## src/rtl/imem_bridge.sv

```systemverilog
// Single-outstanding fetch-to-memory read bridge with redirect discard and a sticky watchdog.
// Optional one-entry hit buffer in front of memory: define IMEM_BRIDGE_HIT_BUF_EN.
module imem_bridge #(
    parameter int unsigned TIMEOUT_CYCLES = 256
) (
    input  logic        clk,
    input  logic        rst,
    input  logic [31:0] imem_addr,
    input  logic [3:0]  imem_rmask,
    input  logic        redirect,
    output logic [31:0] imem_rdata,
    output logic        imem_resp,
    output logic [31:0] mem_addr,
    output logic        mem_read,
    input  logic [31:0] mem_rdata,
    input  logic        mem_resp,
    output logic        timeout_err
);

    typedef enum logic [1:0] {IDLE, BUSY, DISCARD} state_t;

    localparam logic [15:0] WD_MAX = 16'(TIMEOUT_CYCLES);

    state_t      state;
    logic [15:0] wd_cnt;
    logic [15:0] wd_inc;
    logic        hit;
    logic        unused_addr_lsb;

    assign unused_addr_lsb = ^imem_addr[1:0];
    assign wd_inc = (wd_cnt == WD_MAX) ? wd_cnt : wd_cnt + 16'd1;

`ifdef IMEM_BRIDGE_HIT_BUF_EN
    // Data side of the buffer is imem_rdata itself: it always holds the last delivered word.
    logic [29:0] hit_tag;
    logic        hit_vld;
    assign hit = hit_vld && (hit_tag == imem_addr[31:2]);
`else
    assign hit = 1'b0;
`endif

    always_ff @(posedge clk or negedge rst) begin
        if (!rst) begin
            state       <= IDLE;
            mem_read    <= 1'b0;
            mem_addr    <= 32'h0;
            imem_resp   <= 1'b0;
            imem_rdata  <= 32'h0000_0013;
            timeout_err <= 1'b0;
            wd_cnt      <= 16'd0;
`ifdef IMEM_BRIDGE_HIT_BUF_EN
            hit_tag     <= 30'h0;
            hit_vld     <= 1'b0;
`endif
        end else begin
            imem_resp <= 1'b0;
            case (state)
                IDLE: begin
                    if (imem_rmask != 4'h0) begin
                        if (hit) begin
                            imem_resp <= 1'b1;
                        end else begin
                            mem_addr <= {imem_addr[31:2], 2'b00};
                            mem_read <= 1'b1;
                            state    <= BUSY;
                            // The count includes the cycle being entered, so the error shows
                            // during the TIMEOUT_CYCLES-th waiting cycle.
                            wd_cnt   <= 16'd1;
                        end
                    end
                end
                BUSY, DISCARD: begin
                    if (mem_resp) begin
                        mem_read <= 1'b0;
                        state    <= IDLE;
                        wd_cnt   <= 16'd0;
                        if (state == BUSY && !redirect) begin
                            imem_rdata <= mem_rdata;
                            imem_resp  <= 1'b1;
`ifdef IMEM_BRIDGE_HIT_BUF_EN
                            hit_tag    <= mem_addr[31:2];
                            hit_vld    <= 1'b1;
`endif
                        end
                    end else begin
                        wd_cnt <= wd_inc;
                        if (wd_inc == WD_MAX) timeout_err <= 1'b1;
                        if (redirect) state <= DISCARD;
                    end
                end
                default: state <= IDLE;
            endcase
        end
    end

endmodule

```

## config.mk

```make
export PLATFORM = asap7
export DESIGN_NAME = imem_bridge
export DESIGN_NICKNAME = d
export VERILOG_FILES = /design/src/rtl/imem_bridge.sv
export SDC_FILE = /design/constraint.sdc
export NUM_CORES = 1
export LEC_CHECK = 0
export ABC_AREA = 1
export BUFFER_PORTS_ARGS = -buffer_cell BUFx2_ASAP7_75t_R
export CORE_MARGIN = 1
export CORE_UTILIZATION = 57
export CORNER = BC
export DETAILED_ROUTE_END_ITERATION = 7
export GPL_TIMING_DRIVEN = 0
export PLACE_DENSITY = 0.87
export RECOVER_POWER = 50
export SLEW_MARGIN = 10
export SYNTH_ARGS = -nofsm -noshare
export SYNTH_HDL_FRONTEND = slang
export SYNTH_SLANG_ARGS = --single-unit
```

## constraint.sdc

```tcl
# times in ps, capacitances in fF
create_clock -name clk -period 410 [get_ports clk]
set_input_delay 82 -clock clk [delete_from_list [all_inputs] [get_ports clk]]
set_output_delay 82 -clock clk [all_outputs]
set_load 5 [all_outputs]
```

==> Yosys cells after proc, flatten, opt, wreduce, memory -nomap -nowiden <==
Index checks and enable logic that the tools add are counted.
{ "word_totals": {"register_bits": 83, "inputBits": 72, "wordCells": 42, "output_inout_bits": 67} }
{ "classes": {"n_reduce_logical": 12, "addsub": 1, "eq_ne": 7, "n_bitwise": 1, "mux": 14} }
{ "op_table": {"columns": ["cell", "n"], "rows": [
  ["16-bit 2-to-1 mux", 3],
  ["16-bit by 9-bit == test with 1-bit output (second input constant)", 2],
  ["16-bit one-hot mux with 2 select lines", 1],
  ["16-bit by 1-bit adder with 16-bit output (second input constant)", 1],
  ["3-bit AND reduction", 3],
  ["2-bit 2-to-1 mux", 3],
  ["2-bit AND reduction", 3],
  ["1-bit 2-to-1 mux", 5],
  ["2-bit inequality test (second input constant)", 2],
  ["2-bit one-hot mux with 2 select lines", 1],
  ["4-bit nonzero test", 1],
  ["3-bit inequality test (second input constant)", 1],
  ["2-bit by 1-bit == test with 1-bit output (second input constant)", 1],
  ["2-bit == test (second input constant)", 1],
  ["2-bit zero test", 1],
  ["1-bit one-hot mux with 2 select lines", 1],
  ["2-bit nonzero test", 1],
  ["2-bit OR reduction", 1],
  ["1-bit logical AND", 1],
  ["1-bit zero test", 1],
  ["1-bit inverter", 1]
]} }

==> Depth between registers and ports, before layout <==
Gate-level depths: netlist (run 1).
{ "logic_depth": {"depth_word": 5, "ltp_mapped": 10, "ltp_nobuf": 9} }

==> Worst setup path after synthesis (run 1) <==
Ideal clock, no wire load.
{ "synth_timing": {"path_type": "input to register", "start": "input imem_rmask[2]", "end": "register wd_cnt[0]", "t_required_ps": 394.5, "path_buffers": 1, "path_slack_ps": 209.2, "setup_time_ps": 15.5, "cell_stages": 7, "t_arrival_ps": 185.3, "path_cell_list": "NOR2x1 > AND3x1 > NAND2x1 > OA21x2 > BUFx2 > OA21x2 > OAI21x1"} }
{ "synth_via": {"elab_chain_len": 3} }
{ "synth_rtl": {"columns": ["element", "line_no", "rtl"], "rows": [
  ["start, declared", "9", "input logic [3:0] imem_rmask,"],
  ["4-bit nonzero test", "59", "if (imem_rmask != 4'h0) begin"],
  ["2-bit inequality test (no source line)", null, null],
  ["2-bit AND reduction (no source line)", null, null],
  ["end signal, assigned", "86", "wd_cnt <= wd_inc;"],
  ["end, declared", "25", "logic [15:0] wd_cnt;"]
]} }
No other way between the ends.
A chain may end at the register's enable or synchronous reset.

==> Worst setup path in the final report (run 1) <==
{ "layout_timing": {"start": "register imem_rdata[28]", "end": "output imem_rdata[28]"} }
{ "layout_lines": {"columns": ["element", "line_no", "rtl"], "rows": [
  ["start, declared", "11", "output logic [31:0] imem_rdata,"],
  ["start signal, assigned", "78", "imem_rdata <= mem_rdata;"]
]} }
No word-level cell between the ends.

==> flow_summary.json, run 1 <==
{
  "clock-sinks": 83,
  "worstSetupEndpointType": "output pin",
  "place.gp.congestion": 0.540,
  "clkTransAtPathRegs_ps": 30,
  "fin_crit_sh": 0.523,
  "fmax_ghz": 4.66,
  "drtIter0Drc": 88,
  "tightestPinTransition_ps": 124,
  "status": "finished clean",
  "yosysMostFrequentCell": "INVx1",
  "skew_ps": 4.21,
  "relSlewSlack": 0.611,
  "drt-total-wl_um": 1210,
  "fin_crit_ps": 215,
  "crit_fanout": 2,
  "syn_inst": 419,
  "place_hpwl_um": 933,
  "yosys_most_used_dff": "DFFASRHQNx1",
  "cts-buffers-inserted": 9,
  "crit_arrival_ps": 133,
  "port_buffers": 134,
  "synth.top_cell.area_share": 0.527,
  "async_reset_ff_frac": 1.00,
  "ctsHoldBuffers": 0,
  "fin_setup_tns_ps": 0,
  "die_h_um": 12.2,
  "drive_gt1_frac": 0.294,
  "fill_cells": 539,
  "synth.area.top_cells": "DFFASRHQNx1 53%, NOR2x1 12%, AO21x1 9.4%",
  "ys_types": 27,
  "finalMaxSlewViolations": 0,
  "synthTopCellsByCount": "86 x INVx1, 83 x DFFASRHQNx1, 81 x NOR2x1, 64 x AO21x1, 23 x NAND2x1",
  "area_growth_pct": 28.7,
  "p_total_w": 0.00152,
  "syn_area_per_cell_um2": 0.142,
  "grt-ovfl-total": 0,
  "postCtsSetupBuffers": 0,
  "fp.dieW_um": 12.2,
  "synth_seq_area_share": 0.527,
  "design.die.area_um2": 150,
  "start_kind": "flip-flop",
  "worstSetupPathType": "reg2out",
  "final_util": 0.753,
  "setup_viol": 0,
  "start_util": 0.585,
  "dp.cells": 710,
  "wl_per_cell_um": 1.66,
  "ir_worst_vdd_uv": 8330,
  "finalNetCount": 721,
  "cap_violations": 0,
  "routed-wl-m3_um": 575,
  "p_per_area_nw_per_um2": 19700,
  "core-area_um2": 102,
  "worstSkewPairLatency_ps": 48,
  "syn_area_um2": 59.7,
  "ys_ff_latch": 83,
  "pin_count": 139,
  "postRouteAntennaNets": 0,
  "routed-wl-m4_um": 157,
  "final_cells": 728,
  "hold_violations": 0,
  "drt-vias-per-instance": 5.87,
  "h-tree-depth": 3,
  "dr.pass1.iters": 3,
  "diodes": 0,
  "clk_path_buf_depth": 2,
  "cts_resized": 0,
  "critical_path_required_ps": 328,
  "worst_hold_slack_ps": 29.5,
  "drt-m2-wl_um": 384,
  "row_count": 37,
  "rsz0062_at_grt": "no",
  "grt_pass1_vias": 4188,
  "worstHoldPathType": "in2async",
  "grt_pass1_wl_um": 1930,
  "ys_warn_count": 1,
  "dr_total_vias": 4272,
  "power.leakage_nw": 33.2,
  "drc": 0,
  "cts_tree": "built",
  "cts-root-buf": "BUFx2",
  "grt_max_degree": 84,
  "track_usage": 0.100,
  "yosys.area.top_type": "DFFASRHQNx1"
}
kinds of logic (layout without fill, tap and decap cells):
kind of cell / after synthesis / count (layout) / share of synthesized area
simple gates: 124 / 124 / 0.197
buf+inv: 108 / 260 / 0.0943
compound gates: 91 / 91 / 0.151
flops: 83 / 83 / 0.527
xor+xnor: 11 / 11 / 0.0298
other cells: 2 / 85 / 0.00147
state kept, by name, summed over array words and instances, names as in the netlist:
| register | cells |
|---|---|
| state | 2 |
| wd_cnt | 16 |
| imem_resp | 1 |
| mem_addr | 30 |
| timeout_err | 1 |
| imem_rdata | 32 |
| mem_read | 1 |
cell usage in the layout, fill, tap and decap left out, types with 2 or more instances in the layout:
cell,n
AOI21x1,3
NOR3x1,4
AND2x2,2
INVx1,88
AO22x1,5
AO21x1,64
INVx3,2
OAI22x1,7
NAND3x1,4
XNOR2x2,3
TIELOx1,2
NOR2x2,2
BUFx6f,4
NAND2x1,23
NAND2x2,3
AND3x1,4
BUFx2,163
XOR2x2,7
OAI21x1,8
TIEHIx1,83
DFFASRHQNx1,83
OA21x2,2
NOR2x1,81
routing by layer:
metal / up-vias / track usage / part of all wire
M3: 335 / 0.200 / 0.48
M6: 0 / 0 / 0
M5: 0 / 0.0445 / 0.073
M7: - / 0 / 0
M2: 2215 / 0.212 / 0.32
M4: 79 / 0.0401 / 0.13
M1: 1643 / - / -
path summary, 6_finish.rpt:
path | start | end | slack, ps | cells after the start
max | imem_rdata[28] | imem_rdata[28] | 195 | 2
min | rst | imem_rdata[28] | 30 | 1
max reg2reg | wd_cnt[7] | timeout_err | 200 | 9
min reg2reg | timeout_err | timeout_err | 38 | 1
max in group asynchronous | rst | imem_rdata[4] | 276 | 2
min in group clk | timeout_err | timeout_err | 38 | 1
cell type report:
cell class / count / area (µm²) / area share
timing repair buffer: 136 / 9.91 / 0.129
clock buffer: 13 / 1.21 / 0.0158
multi-input combinational: 226 / 22.5 / 0.293
sequential: 83 / 31.5 / 0.410
clock inverter: 3 / 0.248 / 0.00323
buffer: 20 / 1.75 / 0.0228
tap: 74 / 2.16 / 0.0281
tie: 85 / 3.72 / 0.0484
inverter: 88 / 3.85 / 0.0501
through the flow:
step | area (µm²) | worst slack, ps
final | 76.8 | 195
after global routing | 76.8 | 188
after CTS | 76.7 | 195
after detailed placement | 75.2 | 180
after global placement | 75.2 | 182
after floorplan | 63.3 | 209
critical path, stage by stage, from the launching register on:
cell and delay, ps:
DFFASRHQNx1 51, INVx1 11, BUFx2 21
power by group:
group	switching, W	leakage [nW]	internal [W]
combinational	0.000479	22.8	0.000315
sequential	0.0000934	9.34	0.000456
clock	0.000105	1.04	0.0000678
No activity file was read; power rests on OpenSTA's default activity.
==> run 2: changes to the inputs <==
Settings changed: CORE_UTILIZATION 57 to 48, PLACE_DENSITY 0.87 to 0.78.
Clock period 410 ps to 185 ps, I/O delays scaled along.
==> run 2 against run 1 <==
Against the previous run: the run now ends with setup timing unresolved; core utilization down 7.6 points; cell count rose by 11%; worst hold slack worse by 27 ps; clock skew down 1.2 ps; global-route usage shrank 1.3 points; sequential share of layout area decreased by 3.2 points; die area grew 16%; highest routed layer unchanged.
==> flow_summary.json, run 2 (synthesis results as in run 1) <==
{
  "largest_reg_flops": 32,
  "p_switching_w": 0.00152,
  "clkTransAtPathRegs_ps": 18,
  "design.die.area_um2": 173,
  "worstHoldPathType": "in2reg",
  "final_cells": 808,
  "p_comb_frac": 0.527,
  "fmax_ghz": 5.32,
  "largest-register": "imem_rdata",
  "dr.pass1.iters": 3,
  "dp.cells": 718,
  "ir_worst_vdd_uv": 29400,
  "place_hpwl_um": 907,
  "fin_crit_ps": 188,
  "row_count": 41,
  "power_frac_clock": 0.123,
  "rsz0062_at_grt": "yes",
  "hold_violations": 0,
  "cts_tree": "built",
  "cell_internal_pwr_w": 0.00196,
  "drt-total-wl_um": 1270,
  "status": "complete, but fails checks",
  "start_kind": "flip-flop",
  "diodes": 0,
  "area_growth_pct": 39.7,
  "setup_viol": 1,
  "drc": 0,
  "fill_cells": 585,
  "layout_common_cells": "204 x BUFx2, 84 x INVx1, 83 x DFFASRHQNx1, 83 x TIEHIx1, 78 x NOR2x1",
  "cts-buffers-inserted": 9,
  "crit_fanout": 5,
  "die_h_um": 13.2,
  "p_per_area_nw_per_um2": 41800,
  "cap_violations": 0,
  "wl_per_cell_um": 1.57,
  "violations": "setup timing",
  "drive_gt1_frac": 0.375,
  "fp.dieW_um": 13.2,
  "grt-ovfl-total": 0,
  "worstSkewPairLatency_ps": 47,
  "power.leakage_nw": 38.5,
  "routed-wl-m4_um": 109,
  "critical_path_required_ps": 218,
  "finalMaxSlewViolations": 0,
  "h-tree-depth": 3,
  "track_usage": 0.0879,
  "place.gp.congestion": 0.538,
  "fin_crit_sh": 1.02,
  "drtIter0Drc": 101,
  "worstSetupPathType": "reg2reg",
  "fin_ws_ps": -3.13,
  "drt-m2-wl_um": 441,
  "clock-sinks": 83,
  "drt-vias-per-instance": 5.70,
  "crit_arrival_ps": 221,
  "finalNetCount": 793,
  "postRouteAntennaNets": 0,
  "largestRegisters": "imem_rdata (32), mem_addr (30), wd_cnt (16)",
  "cts-root-buf": "BUFx4",
  "swShare": 0.436,
  "routed-wl-m3_um": 631,
  "worst_hold_slack_ps": 2.53,
  "seqPwrFrac": 0.350,
  "pin_count": 139,
  "start_util": 0.485,
  "grt_max_degree": 84,
  "r2r_slack_ps": -3,
  "tightestPinTransition_ps": 127,
  "worstSetupEndpointType": "flip-flop",
  "port_buffers": 134,
  "clk_path_buf_depth": 2,
  "core-area_um2": 123,
  "final_common_cell": "BUFx2",
  "grt_pass1_vias": 4371,
  "skew_ps": 3.03,
  "dr_total_vias": 4602,
  "relSlewSlack": 0.604,
  "grt_pass1_wl_um": 2010
}
==> run 2: worst max-delay path, stage by stage (launching register included) <==
cell,delay [ps]
DFFASRHQNx1,44
BUFx6f,15
NOR2x1,11
NAND2x2,13
NOR2x2,18
NAND2x2,16
XOR2x1,21
NAND2x1,8
INVx1,9
NAND3x1,8
OAI21x1,9
==> run 2: through the flow <==
step	worst slack [ps]	util	total power (W)	cell area [µm²]	TNS (ps)
5_1_grt	-9.19	0.677	0.00360	83.4	-9.19
4_1_cts	-4.99	0.654	0.00346	80.5	-5.06
3_3_place_gp	-14.9	0.613	0.00297	75.5	-16.0
2_1_floorplan	-4.84	-	0.00254	63.3	-4.84
3_5_place_dp	-16.9	0.613	0.00299	75.5	-21.0
6_report	-3.13	0.677	0.00348	83.4	-3.13
==> run 2: worst paths after layout <==
path / from / end / cells after the start
max: wd_cnt[5] / timeout_err / 10
min: imem_addr[16] / mem_addr[16] / 2
max reg2reg: wd_cnt[5] / timeout_err / 10
min reg2reg: timeout_err / timeout_err / 1
max in group asynchronous: rst / imem_rdata[4] / 4
min in group asynchronous: rst / imem_rdata[30] / 3
==> run 2: power groups by stage <==
| stage | Sequential (W) | Combinational (W) | Clock (W) |
|---|---|---|---|
| 2_1_floorplan | 0.00122 | 0.00132 | 0 |
| 3_3_place_gp | 0.00123 | 0.00174 | 0 |
| 3_5_place_dp | 0.00124 | 0.00175 | 0 |
| 4_1_cts | 0.00122 | 0.00180 | 0.000436 |
| 5_1_grt | 0.00123 | 0.00191 | 0.000455 |
| 6_report | 0.00122 | 0.00183 | 0.000429 |
==> run 2: what timing repair did <==
action                                  in CTS  in global routing
endpoints found under the setup margin      37                 53
hold buffers                                29                 29
setup buffers                               10                  4
resized for setup                            9                  9
hold endpoints to repair                    29                 35
pin swaps                                    9                  4
==> run 2: metal layers <==
layer | vias to the layer above | GRT usage | share of wire
M1 | 1786 | - | -
M2 | 2413 | 0.196 | 0.35
M3 | 306 | 0.168 | 0.50
M4 | 97 | 0.0248 | 0.086
M5 | 0 | 0.0471 | 0.066
M6 | 0 | 0 | 0
M7 | - | 0 | 0
==> run 2: area by class of cell <==
| class | count | area, µm² | share of cell area |
|---|---|---|---|
| Clock buffer | 13 | 1.47 | 0.0177 |
| Buffer | 20 | 1.98 | 0.0238 |
| Tie cell | 85 | 3.72 | 0.0446 |
| Inverter | 88 | 3.91 | 0.0469 |
| Multi-Input combinational cell | 226 | 22.8 | 0.274 |
| Sequential cell | 83 | 31.5 | 0.377 |
| Tap cell | 82 | 2.39 | 0.0287 |
| Timing Repair Buffer | 208 | 15.4 | 0.184 |
| Clock inverter | 3 | 0.248 | 0.00297 |
==> run 3: changes to the inputs <==
Settings changed: CELL_PAD_IN_SITES_DETAIL_PLACEMENT from default to 2, CELL_PAD_IN_SITES_GLOBAL_PLACEMENT from default to 2, CORE_ASPECT_RATIO from default to 1.5, CORE_UTILIZATION 48 to 30, PLACE_DENSITY 0.78 to default, PLACE_DENSITY_LB_ADDON from default to 0.1.
==> run 3 against run 2 <==
Against the previous run: the flow still finishes with violations (setup timing); sequential share of layout area decreased by 0.81 points; register-to-register slack worse by 3 ps; first-iteration DRC count fell by 9.9%; clock-buffer cell count increased by 1; core utilization fell by 24 points; setup slack lost 3.2 ps; worst hold slack lost 1.2 ps; global-route usage shrank 1.2 points; fmax down 1.7%; die area grew 51%; sequential power about the same; flip-flop and latch count unchanged; largest cell class unchanged; largest power group unchanged; highest routed layer unchanged.
==> flow_summary.json, run 3 (synthesis results as in run 1) <==
{
  "wl_per_cell_um": 1.83,
  "crit_arrival_ps": 226,
  "grt-ovfl-total": 0,
  "fmax_ghz": 5.23,
  "fin_crit_sh": 1.03,
  "place.gp.congestion": 0.521,
  "place_hpwl_um": 1130,
  "status": "complete, but fails checks",
  "drtIter0Drc": 91,
  "crit_fanout": 5,
  "slowest_delay_ps": 44,
  "violations": "setup timing",
  "preCtsSetupSlack_ps": -16.7,
  "critical_path.top_delay_family": "simple AND/OR/NAND/NOR gates",
  "tightestPinTransition_ps": 124,
  "cts_tree": "built",
  "largest_reg_flops": 32,
  "grt_max_degree": 84,
  "row_count": 63,
  "crit_buf_inv": 1,
  "finalNetCount": 799,
  "core-area_um2": 195,
  "worstSetupPathType": "reg2reg",
  "worstSkewPairLatency_ps": 49,
  "relSlewSlack": 0.614,
  "drc": 0,
  "skew_ps": 3.18,
  "start_util": 0.307,
  "fp.dieW_um": 13.5,
  "dr_total_vias": 4646,
  "clk_path_buf_depth": 2,
  "crit_slowest_cell": "DFFASRHQNx1",
  "reg2reg_from": "wd_cnt[0]",
  "diodes": 0,
  "fin_crit_ps": 191,
  "design.die.area_um2": 261,
  "drive_gt1_frac": 0.380,
  "worstSetupEndpointType": "flip-flop",
  "finalMaxSlewViolations": 0,
  "crit_top_cell": "NOR2x2",
  "cts-root-buf": "BUFx4",
  "p_per_area_nw_per_um2": 41600,
  "start_kind": "flip-flop",
  "area_growth_pct": 42.7,
  "grt_pass1_vias": 4929,
  "clock-sinks": 83,
  "fin_setup_tns_ps": -6.32,
  "drt-total-wl_um": 1570,
  "largest-register": "imem_rdata",
  "rsz0062_at_grt": "yes",
  "hold_violations": 0,
  "track_usage": 0.0758,
  "pin_count": 139,
  "power.leakage_nw": 39.2,
  "cts-buffers-inserted": 9,
  "clkTransAtPathRegs_ps": 19,
  "cap_violations": 0,
  "critical_path_required_ps": 219,
  "crit_chain": "BUFx6f, NOR2x2, NAND2x2, NOR2x2, XOR2x2, NAND2x1, NOR3x1, NAND3x1, OAI21x1",
  "h-tree-depth": 3,
  "dr.pass1.iters": 3,
  "postRouteAntennaNets": 0,
  "ir_worst_vdd_uv": 7760,
  "final_common_cell": "BUFx2",
  "worstHoldPathType": "in2async",
  "largestRegisters": "imem_rdata (32), mem_addr (30), wd_cnt (16)",
  "setup_viol": 1,
  "port_buffers": 134,
  "seqCellArea_um2": 31.5,
  "grt_pass1_wl_um": 2470,
  "drt-vias-per-instance": 5.41,
  "fin_ws_ps": -6.32,
  "fill_cells": 1337,
  "cp-startpoint": "wd_cnt[0]",
  "layout_common_cells": "209 x BUFx2, 83 x INVx1, 83 x DFFASRHQNx1, 83 x TIEHIx1, 78 x NOR2x1",
  "die_h_um": 19.3,
  "multiInputGateArea_um2": 22.7
}
run 3: cell types whose count changed in the layout (fill, tap and decap cells not counted), sizes merged:
cell	previous run	this run
INV	91	90
BUF	241	248
run 3: area by class of cell:
cell class,instances,area share
buffer,20,0.0233
clock buffer,14,0.0207
clock inverter,2,0.00205
inverter,88,0.0460
multi-input combinational,226,0.266
sequential,83,0.369
tap,126,0.0431
tie,85,0.0436
timing repair buffer,214,0.186
run 3: what timing repair did:
item | 4_1_cts | 5_1_grt
setup buffers | 12 | 3
endpoints found under the hold margin | 61 | 13
endpoints found under the setup margin | 54 | 37
cloned | 0 | 0
hold buffers | 61 | 2
pin swaps | 9 | 4
gates resized for setup | 10 | 8
run 3: report_power, final:
| group | leakage (nW) | switching [W] | internal, W |
|---|---|---|---|
| combinational | 28.3 | 0.00110 | 0.000747 |
| clock | 1.59 | 0.000236 | 0.000246 |
| sequential | 9.34 | 0.000207 | 0.00101 |
| total | 39.2 | 0.00154 | 0.00201 |
run 3: metal layers:
metal,vias to the layer above,routed length [µm],GRT usage
M3,198,863,0.173
M2,2556,541,0.147
M5,0,90,0.0316
M1,1799,-,-
M4,93,75,0.0156
M7,-,0,0
M6,0,0,0
run 3: through the flow:
stage                     cells  cell area (µm²)  hold WS (ps)  utilization  total power, W
final                       858             85.2          1.38        0.438         0.00354
after global routing        858             85.2         0.326        0.438         0.00368
after CTS                   851             84.5         0.222        0.434         0.00357
after detailed placement    762             76.8          37.7        0.394         0.00302
after global placement      762             76.8          37.3        0.394         0.00300
after floorplan             502             63.3          11.2            -         0.00254
run 3: path summary, 6_finish.rpt:
| check | depth (start not counted) | slack (ps) | endpoint |
|---|---|---|---|
| setup / recovery | 9 | -6 | timeout_err |
| max in group asynchronous | 3 | 72 | imem_rdata[0] |
| hold reg to reg | 1 | 37 | timeout_err |
| min in group clk | 4 | 7 | state[0] |
| hold / removal | 2 | 1 | mem_addr[20] |
| setup reg to reg | 9 | -6 | timeout_err |
